## src/rtl/fixed_point_pkg.sv

```systemverilog
// Shared fixed-point helpers for the subtractor/adder family: format sizing,
// saturation constants and overflow-check width.
package fixed_point_pkg;

  function automatic int max_int(input int a, input int b);
    return (a > b) ? a : b;
  endfunction

  // Largest positive two's-complement value of width w: 0 followed by all 1s.
  function automatic logic [63:0] sat_max(input int w);
    return (64'd1 << (w - 1)) - 64'd1;
  endfunction

  // Most negative two's-complement value of width w: 1 followed by all 0s.
  function automatic logic [63:0] sat_min(input int w);
    return 64'd1 << (w - 1);
  endfunction

  // Number of integer MSBs dropped when narrowing il+1 integer bits to wio.
  function automatic int ovf_check_width(input int wio, input int il);
    return (il + 1 > wio) ? (il + 1 - wio) : 0;
  endfunction

endpackage

```

## src/rtl/fixed_point_rescale.sv

```systemverilog
// Combinational conversion of an exact (IL+1).FL value to WIO.WFO with
// overflow detection and optional saturation.
module fixed_point_rescale import fixed_point_pkg::*; #(
  parameter int IL  = 4,
  parameter int FL  = 4,
  parameter int WIO = 5,
  parameter int WFO = 4,
  parameter int SAT = 0
) (
  input  logic [IL+FL:0]      d_in,
  output logic [WIO+WFO-1:0]  d_out,
  output logic                ovf
);

  localparam int DW   = IL + FL + 1;
  localparam int WO   = WIO + WFO;
  localparam int SHL  = (WFO >= FL) ? (WFO - FL) : 0;
  localparam int SHR  = (WFO >= FL) ? 0 : (FL - WFO);
  localparam int WW   = DW + SHL + WO;
  localparam int NCHK = ovf_check_width(WIO, IL);

  localparam logic [WO-1:0] MAXV = WO'(sat_max(WO));
  localparam logic [WO-1:0] MINV = WO'(sat_min(WO));

  logic signed [WW-1:0] ext;
  logic [WO-1:0]        wrap;
  logic [NCHK:0]        chk;

  always_comb begin
    ext  = $signed({{(WW - DW){d_in[DW-1]}}, d_in});
    // Arithmetic right shift drops fraction LSBs, i.e. truncates toward -inf.
    wrap = WO'((ext <<< SHL) >>> SHR);
    // Dropped MSBs plus the new sign bit must all agree for the value to fit.
    chk  = d_in[DW-1 -: NCHK + 1];
    ovf  = !((chk == '0) || (chk == '1));
    if ((SAT != 0) && ovf) begin
      d_out = d_in[DW-1] ? MINV : MAXV;
    end else begin
      d_out = wrap;
    end
  end

endmodule

```

## src/rtl/fixed_point_subtractor.sv

```systemverilog
// Two-stage valid/ready fixed-point subtractor: out_diff = in1 - in2,
// aligned exactly in stage 1 and rescaled to WIO.WFO in stage 2.
module fixed_point_subtractor import fixed_point_pkg::*; #(
  parameter int WI1 = 3,
  parameter int WF1 = 4,
  parameter int WI2 = 4,
  parameter int WF2 = 3,
  parameter int WIO = max_int(WI1, WI2) + 1,
  parameter int WFO = max_int(WF1, WF2),
  parameter int SAT = 0
) (
  input  logic                 clk,
  input  logic                 rst,
  input  logic                 in_valid,
  output logic                 in_ready,
  input  logic [WI1+WF1-1:0]   in1,
  input  logic [WI2+WF2-1:0]   in2,
  output logic                 out_valid,
  input  logic                 out_ready,
  output logic [WIO+WFO-1:0]   out_diff,
  output logic                 out_ovf,
  input  logic                 ovf_clr,
  output logic                 ovf_sticky
);

  localparam int IL = max_int(WI1, WI2);
  localparam int FL = max_int(WF1, WF2);
  localparam int DW = IL + FL + 1;
  localparam int WO = WIO + WFO;

  logic              s1_valid_q, s1_valid_d;
  logic [DW-1:0]     s1_diff_q, s1_diff_d;
  logic              out_valid_q, out_valid_d;
  logic [WO-1:0]     out_diff_q, out_diff_d;
  logic              out_ovf_q, out_ovf_d;
  logic              ovf_sticky_q, ovf_sticky_d;

  logic signed [DW-1:0] a1, a2;
  logic [WO-1:0]        resc_diff;
  logic                 resc_ovf;
  logic                 s2_load, s1_adv, s1_load;

  fixed_point_rescale #(
    .IL  (IL),
    .FL  (FL),
    .WIO (WIO),
    .WFO (WFO),
    .SAT (SAT)
  ) u_rescale (
    .d_in  (s1_diff_q),
    .d_out (resc_diff),
    .ovf   (resc_ovf)
  );

  always_comb begin
    a1 = DW'($signed(in1)) <<< (FL - WF1);
    a2 = DW'($signed(in2)) <<< (FL - WF2);

    s2_load  = !out_valid_q || out_ready;
    s1_adv   = s1_valid_q && s2_load;
    in_ready = !rst && (!s1_valid_q || s1_adv);
    s1_load  = in_valid && in_ready;

    s1_valid_d = s1_load || (s1_valid_q && !s1_adv);
    s1_diff_d  = s1_load ? DW'(a1 - a2) : s1_diff_q;

    out_valid_d = s1_adv || (out_valid_q && !out_ready);
    out_diff_d  = s1_adv ? resc_diff : out_diff_q;
    out_ovf_d   = s1_adv ? resc_ovf  : out_ovf_q;

    // A consumed overflow takes priority over a clear in the same cycle.
    if (out_valid_q && out_ready && out_ovf_q) begin
      ovf_sticky_d = 1'b1;
    end else if (ovf_clr) begin
      ovf_sticky_d = 1'b0;
    end else begin
      ovf_sticky_d = ovf_sticky_q;
    end
  end

  always_ff @(posedge clk) begin
    if (rst) begin
      s1_valid_q   <= 1'b0;
      s1_diff_q    <= '0;
      out_valid_q  <= 1'b0;
      out_diff_q   <= '0;
      out_ovf_q    <= 1'b0;
      ovf_sticky_q <= 1'b0;
    end else begin
      s1_valid_q   <= s1_valid_d;
      s1_diff_q    <= s1_diff_d;
      out_valid_q  <= out_valid_d;
      out_diff_q   <= out_diff_d;
      out_ovf_q    <= out_ovf_d;
      ovf_sticky_q <= ovf_sticky_d;
    end
  end

  assign out_valid  = out_valid_q;
  assign out_diff   = out_diff_q;
  assign out_ovf    = out_ovf_q;
  assign ovf_sticky = ovf_sticky_q;

endmodule

```

## config.mk

```make
export PLATFORM = ihp-sg13g2
export DESIGN_NAME = fixed_point_subtractor
export DESIGN_NICKNAME = d
export VERILOG_FILES = /design/src/rtl/fixed_point_pkg.sv /design/src/rtl/fixed_point_rescale.sv /design/src/rtl/fixed_point_subtractor.sv
export SDC_FILE = /design/constraint.sdc
export NUM_CORES = 1
export LEC_CHECK = 0
export ABC_AREA = 1
export BUFFER_PORTS_ARGS = -buffer_cell sg13g2_buf_4
export CORE_MARGIN = 20
export CORE_UTILIZATION = 45
export DETAILED_ROUTE_END_ITERATION = 7
export HOLD_SLACK_MARGIN = 0.15
export PLACE_DENSITY = 0.81
export SLEW_MARGIN = 20
export SYNTH_ARGS = -nofsm -noshare
export SYNTH_HDL_FRONTEND = slang
export SYNTH_SLANG_ARGS = --single-unit
```

## constraint.sdc

```tcl
create_clock -name clk -period 1.5 [get_ports clk]
set_input_delay 0.075 -clock clk [delete_from_list [all_inputs] [get_ports clk]]
set_output_delay 0.075 -clock clk [all_outputs]
set_load 0.01 [all_outputs]
```

=== Word level (Yosys, flattened, before mapping) ===
Index checks and enable logic that the tools add are counted.

* Add/subtract/negate cells: 1
* $mul: 0
* Div/mod/pow operators: 0
* Magnitude comparators: 0
* Eq/ne operators: 0
* Shift-type cells: 0
* Multiplexer cells: 1
* Bitwise gates (word level): 0
* Reduce and logical (&&, ||, !) cells: 14

{| class="wikitable"
|+ Operators with widths
! operator !! count
|-
| $sub 7x8->9 || 1
|-
| $logic_and 1x1->1 || 5
|-
| $logic_not 1->1 || 5
|-
| $logic_or 1x1->1 || 4
|-
| $mux 1 || 1
|}

* Bits in registers: 21
* Bits in latches: 0
* Bits in writable memories: 0
* ROM bits: 0
* Output and inout bits: 13
* Word-level logic and storage cells: 21
* Memories: 0

=== Longest topological paths before layout ===
Gate-level depths: netlist of the first run.

* Depth after elaboration: 7
* Mapped depth: 14
* Mapped depth without buffers: 14

=== By module ===
A second synthesis of the first run with hierarchy kept.

* Cell total of the unflattened synthesis: 140
* Area total of the unflattened synthesis: 2121.0 um^2

{| class="wikitable"
|+ By module, submodules not included
! module !! instances !! cells each !! area each (um^2) !! seq. area each (um^2)
|-
| fixed_point_subtractor || 1 || 129 || 2041.2 || 1077.8
|-
| fixed_point_rescale || 1 || 11 || 79.8 || 0.0
|}

=== Worst setup path before layout of the first run ===
OpenSTA, ideal clock, no wires.

* Path kind: reg2reg
* Start point: register out_valid_q, in the netlist out_valid
* End point: register s1_diff_q[0]
* Data arrival time: 0.810 ns
* Path slack: 0.560 ns
* Cell stages (with the launch flop): 8
* Clock period less this slack: 0.940 ns
* Cells stage by stage: dfrbpq_1 nand2b_1 nor2_1 nor2_1 nand2_1 buf_1 nand3_1 o21ai_1

* Word-level cells in the longest chain between the ends: 6

{| class="wikitable"
|+ RTL lines
! what !! RTL line !! RTL
|-
| start, declared || fixed_point_subtractor.sv:33 || <nowiki>logic out_valid_q, out_valid_d;</nowiki>
|-
| start signal, assigned || fixed_point_subtractor.sv:92 || <nowiki>out_valid_q <= out_valid_d;</nowiki>
|-
| $logic_not 1->1 || fixed_point_subtractor.sv:59 || <nowiki>s2_load = !out_valid_q || out_ready;</nowiki>
|-
| $logic_or 1x1->1 || fixed_point_subtractor.sv:59 ||
|-
| $logic_and 1x1->1 || fixed_point_subtractor.sv:60 || <nowiki>s1_adv = s1_valid_q && s2_load;</nowiki>
|-
| $logic_or 1x1->1 || fixed_point_subtractor.sv:61 || <nowiki>in_ready = !rst && (!s1_valid_q || s1_adv);</nowiki>
|-
| $logic_and 1x1->1 || fixed_point_subtractor.sv:61 ||
|-
| net in_ready || fixed_point_subtractor.sv:15 || <nowiki>output logic in_ready,</nowiki>
|-
| $logic_and 1x1->1 || fixed_point_subtractor.sv:62 || <nowiki>s1_load = in_valid && in_ready;</nowiki>
|-
| end signal, assigned || fixed_point_subtractor.sv:91 || <nowiki>s1_diff_q <= s1_diff_d;</nowiki>
|-
| end, declared || fixed_point_subtractor.sv:32 || <nowiki>logic [DW-1:0] s1_diff_q, s1_diff_d;</nowiki>
|}

The timed path passes the listed nets, and every way through them passes these cells.
A chain may end at the register's enable or synchronous reset.

=== Final worst setup path of the first run ===
* Start point: input rst
* End point: register s1_diff_q[8]

* Word-level cells in the longest chain between the ends: 3

{| class="wikitable"
|+ RTL lines
! what !! RTL line !! RTL
|-
| start, declared || fixed_point_subtractor.sv:13 || <nowiki>input logic rst,</nowiki>
|-
| $logic_not 1->1 || fixed_point_subtractor.sv:61 ||
|-
| $logic_and 1x1->1 || fixed_point_subtractor.sv:61 ||
|-
| $logic_and 1x1->1 || fixed_point_subtractor.sv:62 ||
|}

Parallel ways exist; a longest one is shown, timed or not.

==> flow_summary.toml, run 1 <==
[timing]
hold_slack_ps = 174.8
fin_ws_ps = 128.6
rsz0062_at_grt = "no"
final-setup-viol-count = 0
finalMaxSlewViolations = 0
max_freq_mhz = 729.2
fin_tns_setup_ps = 0
worst_pin_slew_ps = 159.1
slew_headroom_pct = 93.66
clock-skew-final_ps = 7.164
post-route-period-util_pct = 91.42
hold_viol = 0
drv_fanout = 0
fin_crit_ps = 1371

[clock_network]
cts_setup_buffers = 0
clock_latency_ps = 190
cts_root_buffer = "buf_2"
clock_path_buffers = 2
path_clk_slew_ps = 50
tritoncts = "built"
cts_made_buffers = 5
cts_max_level = 2
clkSinkCount = 20

[power]
p_int_uw = 916.5
p_sw_uw = 189.3
vdd_drop_max_uv = 3280
powerDensity_nw_per_um2 = 418.0
power_switching_share_pct = 17.12
comb_power_share_pct = 14.6
seqPwrFrac_pct = 70.1
leakage_nw = 93.92
power_mw = 1.106
clock_power_share_pct = 15.3

[route]
metal2Wirelength_um = 1826
via_count = 878
drc = 0
wl_metal3_um = 1406
finalWirelength_um = 3243
drt_iter0_drc = 24
wl_per_cell_um = 17.53
first_pass_iters = 4
route.metal4.wl_um = 10
ant_nets = 0
vias_per_cell = 4.746

[synthesis]
synth_cell_types = 20
ys_ff_latch = 20
synth.area.top_cells = "dfrbpq_1, o21ai_1, a21oi_1"
syn_inst = 123
yosysSeqAreaShare_pct = 51.38
yosysWarnings = 1
syn_area_um2 = 1907
post_synth.cell_area_avg_um2 = 15.50
yosysTopAreaCellShare_pct = 51.38
yosys.area.top_type = "dfrbpq_1"

[cells_and_area]
multiInputGateArea_um2 = 778.4
seqCellArea_um2 = 979.8
fillCellCount = 216
area_growth_pct = 38.73
final_cell_count_no_fill = 185
drive_gt1_share_pct = 27.03
nets = 206
diodes = 0

[critical_path]
crit_arrival_ps = 1440
endpoint = "s1_diff_q[8]$_SDFFE_PP0P_"
required_ps = 1560
worstSetupStartpointType = "primary input"
critPathKind = "in2reg"
startpoint = "rst"
crit_path_end_kind = "flop"
crit_fanout = 7
timing.rr.end = "s1_diff_q[8]$_SDFFE_PP0P_"
rr_worst_depth = 8
rr_startpoint = "out_valid$_SDFF_PP0_"
rrSetupSlack_ps = 170

[die]
start_util_pct = 48.66
nWellTaps = 0
die-area_um2 = 11050
die_h_um = 105.1
die_w_um = 105.1
coreArea_um2 = 3919
pin_count = 32
std_cell_rows = 16

[place]
dpl.hpwl_um = 2601
portBuffers = 28
post-place-ws_ps = 422.0
place_congestion = 0.5112
place_inst = 172

[status]
run_status = "completed"

[job]
max_cap_violations = 0

[global_routing]
grt_pass1_wl_um = 5371
antenna_found_initial = 0
grt-ovfl-total = 0
grt_max_degree = 9
track_usage_pct = 4.541
grt_pass1_vias = 953

[hold_path]
hold_class = "in2reg"
worstHoldStart = "in1[1]"
area by class of cell:
class | instances | area share (%)
Multi-Input combinational cell | 79 | 29.42
Sequential cell | 20 | 37.04
Clock buffer | 5 | 1.715
Timing Repair Buffer | 42 | 21.95
Tie cell | 22 | 6.036
Inverter | 17 | 3.841
what timing repair did:
| action | 4_1_cts | 5_1_grt |
|---|---|---|
| setup endpoints to repair | 0 | 1 |
| endpoints found under the hold margin | 6 | 0 |
| hold buffers | 8 | 0 |
| resized for setup | 0 | 1 |
power by group through the flow:
stage | Sequential (mW) | Clock (mW) | Combinational [mW]
3_5_place_dp | 0.787 | 0 | 0.146
2_1_floorplan | 0.786 | 0 | 0.0833
4_1_cts | 0.775 | 0.177 | 0.161
5_1_grt | 0.776 | 0.191 | 0.181
3_3_place_gp | 0.786 | 0 | 0.142
6_report | 0.776 | 0.169 | 0.161
worst min-delay path by stage:
stage / endpoint / depth (start not counted)
after global placement: s1_valid_q$_SDFF_PP0_ / 2
after floorplan: out_valid$_SDFF_PP0_ / 1
after detailed placement: out_valid$_SDFF_PP0_ / 2
after CTS: s1_diff_q[2]$_SDFFE_PP0P_ / 4
final: s1_diff_q[2]$_SDFFE_PP0P_ / 4
after global routing: s1_diff_q[8]$_SDFFE_PP0P_ / 4
per-stage QoR:
stage,area [um^2],utilization (%)
final,2645,67.50
after global routing,2645,67.50
after CTS,2642,67.41
after detailed placement,2466,62.92
after global placement,2466,62.92
after floorplan,2052,-
per-layer routing:
metal	up-vias	part of all wire, %	GRT usage [%]
Metal2	366	56	12.07
Metal1	510	-	-
Metal5	-	0	0
Metal4	0	0.31	0
Metal3	2	43	6.802
synth_stat cells:
cell       n
xnor2_1    8
dfrbpq_1  20
a22oi_1    1
tiehi      1
o21ai_1   17
inv_4      1
nor2b_2    2
nand2b_1   6
nand2_1    8
nand2_2    8
nand2b_2   1
tielo      1
a21oi_1   14
inv_2      2
buf_1      5
nor2_2     2
nor2_1     4
nand3_1    7
a21o_1     1
inv_1     14
flip-flops by register name, summed over array words and instances, names as in the netlist:
name and cells:
s1_valid_q 1, out_valid 1, out_diff 9, s1_diff_q 9
cell families after synthesis:
kind of cell	Yosys count	share of synthesized area (%)
AO/OA/AOI/OAI	33	15.98
other	2	0.7612
AND/OR/NAND/NOR	38	18.55
flip-flops	20	51.38
buffers and inverters	22	7.231
XOR/XNOR	8	6.090
worst max-delay path: stages:
cell           delay (ps)
dlygate4sd3_1         370
buf_4                  90
nor2_1                110
nand2_2               130
buf_1                 150
a21oi_1                80
dlygate4sd3_1         380
a22oi_1                50
layout by cell type, fill, tap and decap left out:
master / synthesis / layout
buf_4: 0 / 28
dfrbpq_1: 20 / 20
tiehi: 1 / 20
o21ai_1: 17 / 17
inv_1: 14 / 14
a21oi_1: 14 / 14
nand2_2: 8 / 9
xnor2_1: 8 / 8
dlygate4sd3_1: 0 / 8
nand3_1: 7 / 7
nand2_1: 8 / 7
nand2b_1: 6 / 6
buf_1: 5 / 6
buf_2: 0 / 5
nor2_1: 4 / 4
inv_2: 2 / 2
nor2b_2: 2 / 2
nor2_2: 2 / 2
tielo: 1 / 2
nand2b_2: 1 / 1
a21o_1: 1 / 1
a22oi_1: 1 / 1
inv_4: 1 / 1
Note: power is estimated with default switching activity, not from simulation.
==> run 2: changes to the inputs <==
--- a/config.mk
+++ b/config.mk
@@ -6,12 +6,13 @@
 export NUM_CORES = 1
 export LEC_CHECK = 0
 export ABC_AREA = 1
-export BUFFER_PORTS_ARGS = -buffer_cell sg13g2_buf_4
+export BUFFER_PORTS_ARGS = -buffer_cell sg13g2_buf_2
 export CORE_MARGIN = 20
 export CORE_UTILIZATION = 45
 export DETAILED_ROUTE_END_ITERATION = 7
 export HOLD_SLACK_MARGIN = 0.15
 export PLACE_DENSITY = 0.81
+export RECOVER_POWER = 25
 export SLEW_MARGIN = 20
 export SYNTH_ARGS = -nofsm -noshare
 export SYNTH_HDL_FRONTEND = slang
==> constraint.sdc (replaced) <==
create_clock -name clk -period 1.3 [get_ports clk]
set_input_delay 0.065 -clock clk [delete_from_list [all_inputs] [get_ports clk]]
set_output_delay 0.065 -clock clk [all_outputs]
set_load 0.01 [all_outputs]
==> run 2 against run 1 <==
Clock power rose by 17%. Combinational power rose by 9%. Clock skew fell by 0.74 ps. Global-route usage rose by 0.14 points. Cell area fell by 4.1%. Sequential share of layout area rose by 1.6 points. Register-to-register slack improved by 30 ps.
==> flow_summary.toml, run 2 (synthesized netlist as in run 1, its figures left out) <==
[clock_network]
cts_max_level = 2
path_clk_slew_ps = 60
clock_latency_ps = 190
clkSinkCount = 20
clock_path_buffers = 2
tritoncts = "built"
cts_made_buffers = 5
cts_root_buffer = "buf_2"

[global_routing]
antenna_found_initial = 0
track_usage_pct = 4.685
grt_max_degree = 9
grt_pass1_vias = 940
grt-ovfl-total = 0
grt_pass1_wl_um = 5407

[place]
place_inst = 172
postPlaceCellArea_um2 = 2313
portBuffers = 28
place_congestion = 0.5143
dpl.hpwl_um = 2651

[timing]
drv_fanout = 0
finalMaxSlewViolations = 0
post-route-period-util_pct = 96.30
hold_viol = 0
max_freq_mhz = 798.8
clock-skew-final_ps = 6.422
fin_crit_ps = 1252
worst_pin_slew_ps = 148.7
final-setup-viol-count = 0
slew_headroom_pct = 94.07

[die]
start_util_pct = 48.66
coreArea_um2 = 3919
std_cell_rows = 16
die-area_um2 = 11050
die_h_um = 105.1
pin_count = 32
die_w_um = 105.1
nWellTaps = 0

[cells_and_area]
diodes = 0
fin_util_pct = 64.72
drive_gt1_share_pct = 23.16
final_common_cell = "buf_2"
nets = 211
layout_common_cells = "buf_2, dfrbpq_1, tiehi"
final_cell_count_no_fill = 190
fin_area_um2 = 2537
area_growth_pct = 33.02
fillCellCount = 230

[critical_path]
crit_fanout = 4
max_stage_delay_ps = 380
startpoint = "out_ready"
worstSetupStartpointType = "primary input"
slowest_stage = "dlygate4sd3_1"
worstPathCellList = "dlygate4sd3_1 -> buf_2 -> nand2b_1 -> nor2_1 -> nor2_1 -> nand2_2 -> a21oi_1 -> dlygate4sd3_1"
rr_startpoint = "out_valid$_SDFF_PP0_"
required_ps = 1380
critPathKind = "in2reg"
path_delay_family = "buffers and inverters"
crit_arrival_ps = 1330
path_buf_inv = 3
crit_path_end_kind = "flop"

[route]
drc = 0
finalWirelength_um = 3536
drt_iter0_drc = 64
first_pass_iters = 4
vias_per_cell = 4.905
ant_nets = 0
wl_per_cell_um = 18.61
via_count = 932

[status]
run_status = "completed"

[power]
powerDensity_nw_per_um2 = 499.3
vdd_drop_max_uv = 3778
leakage_nw = 94.29

[hold_path]
hold_class = "in2reg"
worstHoldStart = "in1[3]"

[job]
max_cap_violations = 0
==> run 2: changes by cell type in the layout (fill, tap and decap cells not counted) <==
cell,change
buf_1,+9
buf_2,+22
buf_4,-28
dlygate4sd3_1,+2
==> run 2: what timing repair did <==
item,4_1_cts,5_1_grt
setup endpoints to repair,0,3
setup buffers,0,3
hold buffers,10,0
gates resized for setup,0,1
endpoints found under the hold margin,7,0
==> run 2: area by class of cell <==
cell class,count,area (um^2),area share (%)
tie cells,22,159.7,6.295
inverters,17,101.6,4.006
clock buffers,5,45.36,1.788
flip-flops and latches,20,979.8,38.63
multi-input cells,79,778.4,30.69
repair buffers,47,471.7,18.60
==> run 2: stage by stage <==
stage / power, mW / TNS (ps) / hold slack (ps) / setup slack [ps]
after floorplan: 1.003 / 0 / 117.7 / 359.8
after CTS: 1.271 / 0 / 181.3 / 35.98
after detailed placement: 1.058 / 0 / 203.3 / 202.7
after global placement: 1.051 / 0 / 198.8 / 262.2
final: 1.266 / 0 / 194.4 / 48.10
after global routing: 1.316 / -0.6165 / 190.8 / -0.6165
==> run 2: worst paths after layout <==
kind	cells past startpoint	to	slack (ps)
setup reg to reg	6	s1_valid_q$_SDFF_PP0_	200
hold reg to reg	2	out_diff[1]$_SDFFE_PP0P_	290
hold / removal	4	s1_diff_q[3]$_SDFFE_PP0P_	190
setup / recovery	8	s1_valid_q$_SDFF_PP0_	50
==> run 2: routing by layer <==
metal | global-route usage [%] | vias up | wire length, um
Metal5 | 0 | - | 0
Metal4 | 0 | 0 | 65
Metal1 | - | 520 | -
Metal3 | 6.536 | 15 | 1451
Metal2 | 13.10 | 397 | 2020
==> run 2: where the power goes <==
group	total (mW)	switching, mW	internal, mW
Sequential	0.895	0.0139	0.881
Combinational	0.175	0.0895	0.0851
Clock	0.197	0.121	0.0764
==> run 2: worst reg2reg max path, stage by stage, from the launching register on <==
cell and delay (ps):
dfrbpq_1 190, nand2b_1 60, nor2_1 50, nor2_1 130
nand2_2 100, a21oi_1 80, dlygate4sd3_1 380
==> run 3: changes to the inputs <==
--- a/config.mk
+++ b/config.mk
@@ -11,9 +11,10 @@
 export CORE_UTILIZATION = 45
 export DETAILED_ROUTE_END_ITERATION = 7
 export HOLD_SLACK_MARGIN = 0.15
-export PLACE_DENSITY = 0.81
+export PLACE_DENSITY = 0.79
 export RECOVER_POWER = 25
 export SLEW_MARGIN = 20
 export SYNTH_ARGS = -nofsm -noshare
 export SYNTH_HDL_FRONTEND = slang
+export SYNTH_HIERARCHICAL = 1
 export SYNTH_SLANG_ARGS = --single-unit
==> run 3 against run 2 <==
Setup slack worse by 12 ps. Cell area is 8.6% higher. Register-to-register slack got worse by 20 ps. Largest power group unchanged. Highest routed layer unchanged.
==> flow_summary.toml, run 3 <==
[status]
run_status = "completed"

[timing]
drv_fanout = 0
fin_ws_ps = 36.19
post-route-period-util_pct = 97.22
fin_tns_setup_ps = 0
worst_pin_slew_ps = 210.6
fin_crit_ps = 1264
max_freq_mhz = 791.3
clock-skew-final_ps = 11.06
hold_viol = 0
rsz0062_at_grt = "yes"
finalMaxSlewViolations = 0
slew_headroom_pct = 91.60
final-setup-viol-count = 0
hold_slack_ps = 195.4

[global_routing]
grt_max_degree = 9
antenna_found_initial = 0
track_usage_pct = 4.789
grt_pass1_wl_um = 6156
grt-ovfl-total = 0
grt_pass1_vias = 1031

[critical_path]
slowest_stage = "dlygate4sd3_1"
required_ps = 1390
crit_fanout = 3
worstPathCellList = "dlygate4sd3_1 -> buf_2 -> inv_4 -> nor2_2 -> o21ai_1 -> nand2_1 -> nand2_2 -> nand2_2 -> nand2_2 -> nand2_2 -> nand2_2 -> nand2_2 -> nand3_1 -> nand2_2 -> nor2b_2 -> nor2b_2"
max_stage_delay_ps = 360
crit_path_end_kind = "flop"
path_delay_family = "simple AND/OR/NAND/NOR gates"
rr_startpoint = "out_valid$_SDFF_PP0_"
rrSetupSlack_ps = 180
path_buf_inv = 3
worstSetupStartpointType = "primary input"
critPathKind = "in2reg"
endpoint = "s1_diff_q[7]$_SDFFE_PP0P_"
rr_worst_depth = 6
timing.rr.end = "s1_valid_q$_SDFF_PP0_"
cp_common_cell = "nand2_2"
crit_arrival_ps = 1360
path_depth = 16
startpoint = "in2[0]"

[synthesis]
ys_ff_latch = 22
dominantRegCellSynth = "dfrbpq_1"
yosysWarnings = 4
syn_inst = 140
yosysTopAreaCellShare_pct = 50.81
synth.most_common_cell = "dfrbpq_1"
post_synth.cell_area_avg_um2 = 15.15
synth.area.top_cells = "dfrbpq_1, o21ai_1, a21oi_1"
yosys.area.top_type = "dfrbpq_1"
synth_cell_types = 20
yosysSeqAreaShare_pct = 50.81
syn_area_um2 = 2121
ys_top_cells_by_count = "dfrbpq_1, o21ai_1, a21oi_1, inv_1, buf_1"

[place]
place_inst = 184
dpl.hpwl_um = 3091
post-place-ws_ps = 180.5
postPlaceCellArea_um2 = 2515
portBuffers = 31
place_congestion = 0.5272

[cells_and_area]
drive_gt1_share_pct = 23.04
fin_util_pct = 62.88
layout_common_cells = "buf_2, dfrbpq_1, tiehi"
fin_area_um2 = 2754
diodes = 0
final_common_cell = "buf_2"
nets = 223
final_cell_count_no_fill = 204
area_growth_pct = 29.85

[route]
metal2Wirelength_um = 2166
first_pass_iters = 4
ant_nets = 0
vias_per_cell = 4.848
drc = 0
finalWirelength_um = 3877
drt_iter0_drc = 57
wl_metal3_um = 1681
route.metal4.wl_um = 28
wl_per_cell_um = 19.00
via_count = 989

[die]
coreArea_um2 = 4380
die-area_um2 = 11810
die_w_um = 108.7
nWellTaps = 0
pin_count = 32
die_h_um = 108.7
start_util_pct = 48.43
std_cell_rows = 17

[clock_network]
cts_made_buffers = 5
cts_max_level = 2
cts_root_buffer = "buf_2"
tritoncts = "built"
path_clk_slew_ps = 60
clock_path_buffers = 2
clkSinkCount = 22
clock_latency_ps = 200

[power]
vdd_drop_max_uv = 2253
power_mw = 1.382
powerDensity_nw_per_um2 = 501.9
leakage_nw = 116.3

[hold_path]
hold_class = "in2reg"

[job]
max_cap_violations = 0
-- run 3: cell types whose count changed in the layout (fill, tap and decap cells not counted), sizes merged, moves of 2 or more --
cell	previous run	this run
inv	17	20
dfrbpq	20	22
a21oi	14	16
buf	42	44
tiehi	20	22
-- run 3: area by class of cell --
cell class / count / area, um^2
fillers: 240 / 1626
flip-flops and latches: 22 / 1078
multi-input cells: 84 / 823.7
repair buffers: 50 / 522.5
tie cells: 23 / 166.9
inverters: 18 / 107.1
clock buffers: 5 / 45.36
clock inverters: 2 / 10.89
-- run 3: worst min-delay path by stage --
stage                     startpoint                        end  slack [ps]  depth (start not counted)
after floorplan                  rst       out_valid$_SDFF_PP0_         120                          1
after global placement           rst       out_valid$_SDFF_PP0_         210                          2
after detailed placement         rst    ovf_sticky$_SDFFE_PP0P_         220                          2
after CTS                     in1[4]  s1_diff_q[4]$_SDFFE_PP0P_         180                          4
after global routing          in1[3]  s1_diff_q[3]$_SDFFE_PP0P_         190                          4
final                         in1[4]  s1_diff_q[4]$_SDFFE_PP0P_         200                          4
-- run 3: repair_timing --
| item | in CTS | in global routing |
|---|---|---|
| endpoints found under the setup margin | 0 | 4 |
| setup buffers | 0 | 2 |
| resized for setup | 0 | 1 |
| hold endpoints to repair | 9 | 0 |
| hold buffers | 11 | 0 |
-- run 3: logic make-up (layout without fill, tap and decap cells) --
| family | count (synthesis) | in the layout | synth area share, % |
|---|---|---|---|
| XOR/XNOR | 8 | 8 | 5.475 |
| AND/OR/NAND/NOR | 40 | 40 | 17.54 |
| flip-flops | 22 | 22 | 50.81 |
| buffers and inverters | 32 | 75 | 9.838 |
| AO/OA/AOI/OAI | 36 | 36 | 15.65 |
| other | 2 | 23 | 0.6844 |
-- run 3: power breakdown --
part           switching (mW)  internal (mW)
sequential             0.0153          0.963
clock                   0.139         0.0815
combinational          0.0927         0.0897
total                   0.247           1.13
-- run 3: worst register-to-register path: stages (launching register included) --
cell	delay, ps
dfrbpq_1	220
nand2b_1	100
nor2_1	100
nor2_1	70
nand2_2	80
a21oi_1	70
dlygate4sd3_1	380
-- run 3: layer usage --
| metal | vias up | part of all wire (%) | track usage, % |
|---|---|---|---|
| Metal4 | 0 | 0.72 | 0 |
| Metal3 | 6 | 43 | 7.109 |
| Metal1 | 557 | - | - |
| Metal2 | 426 | 56 | 12.79 |
| Metal5 | - | 0 | 0 |
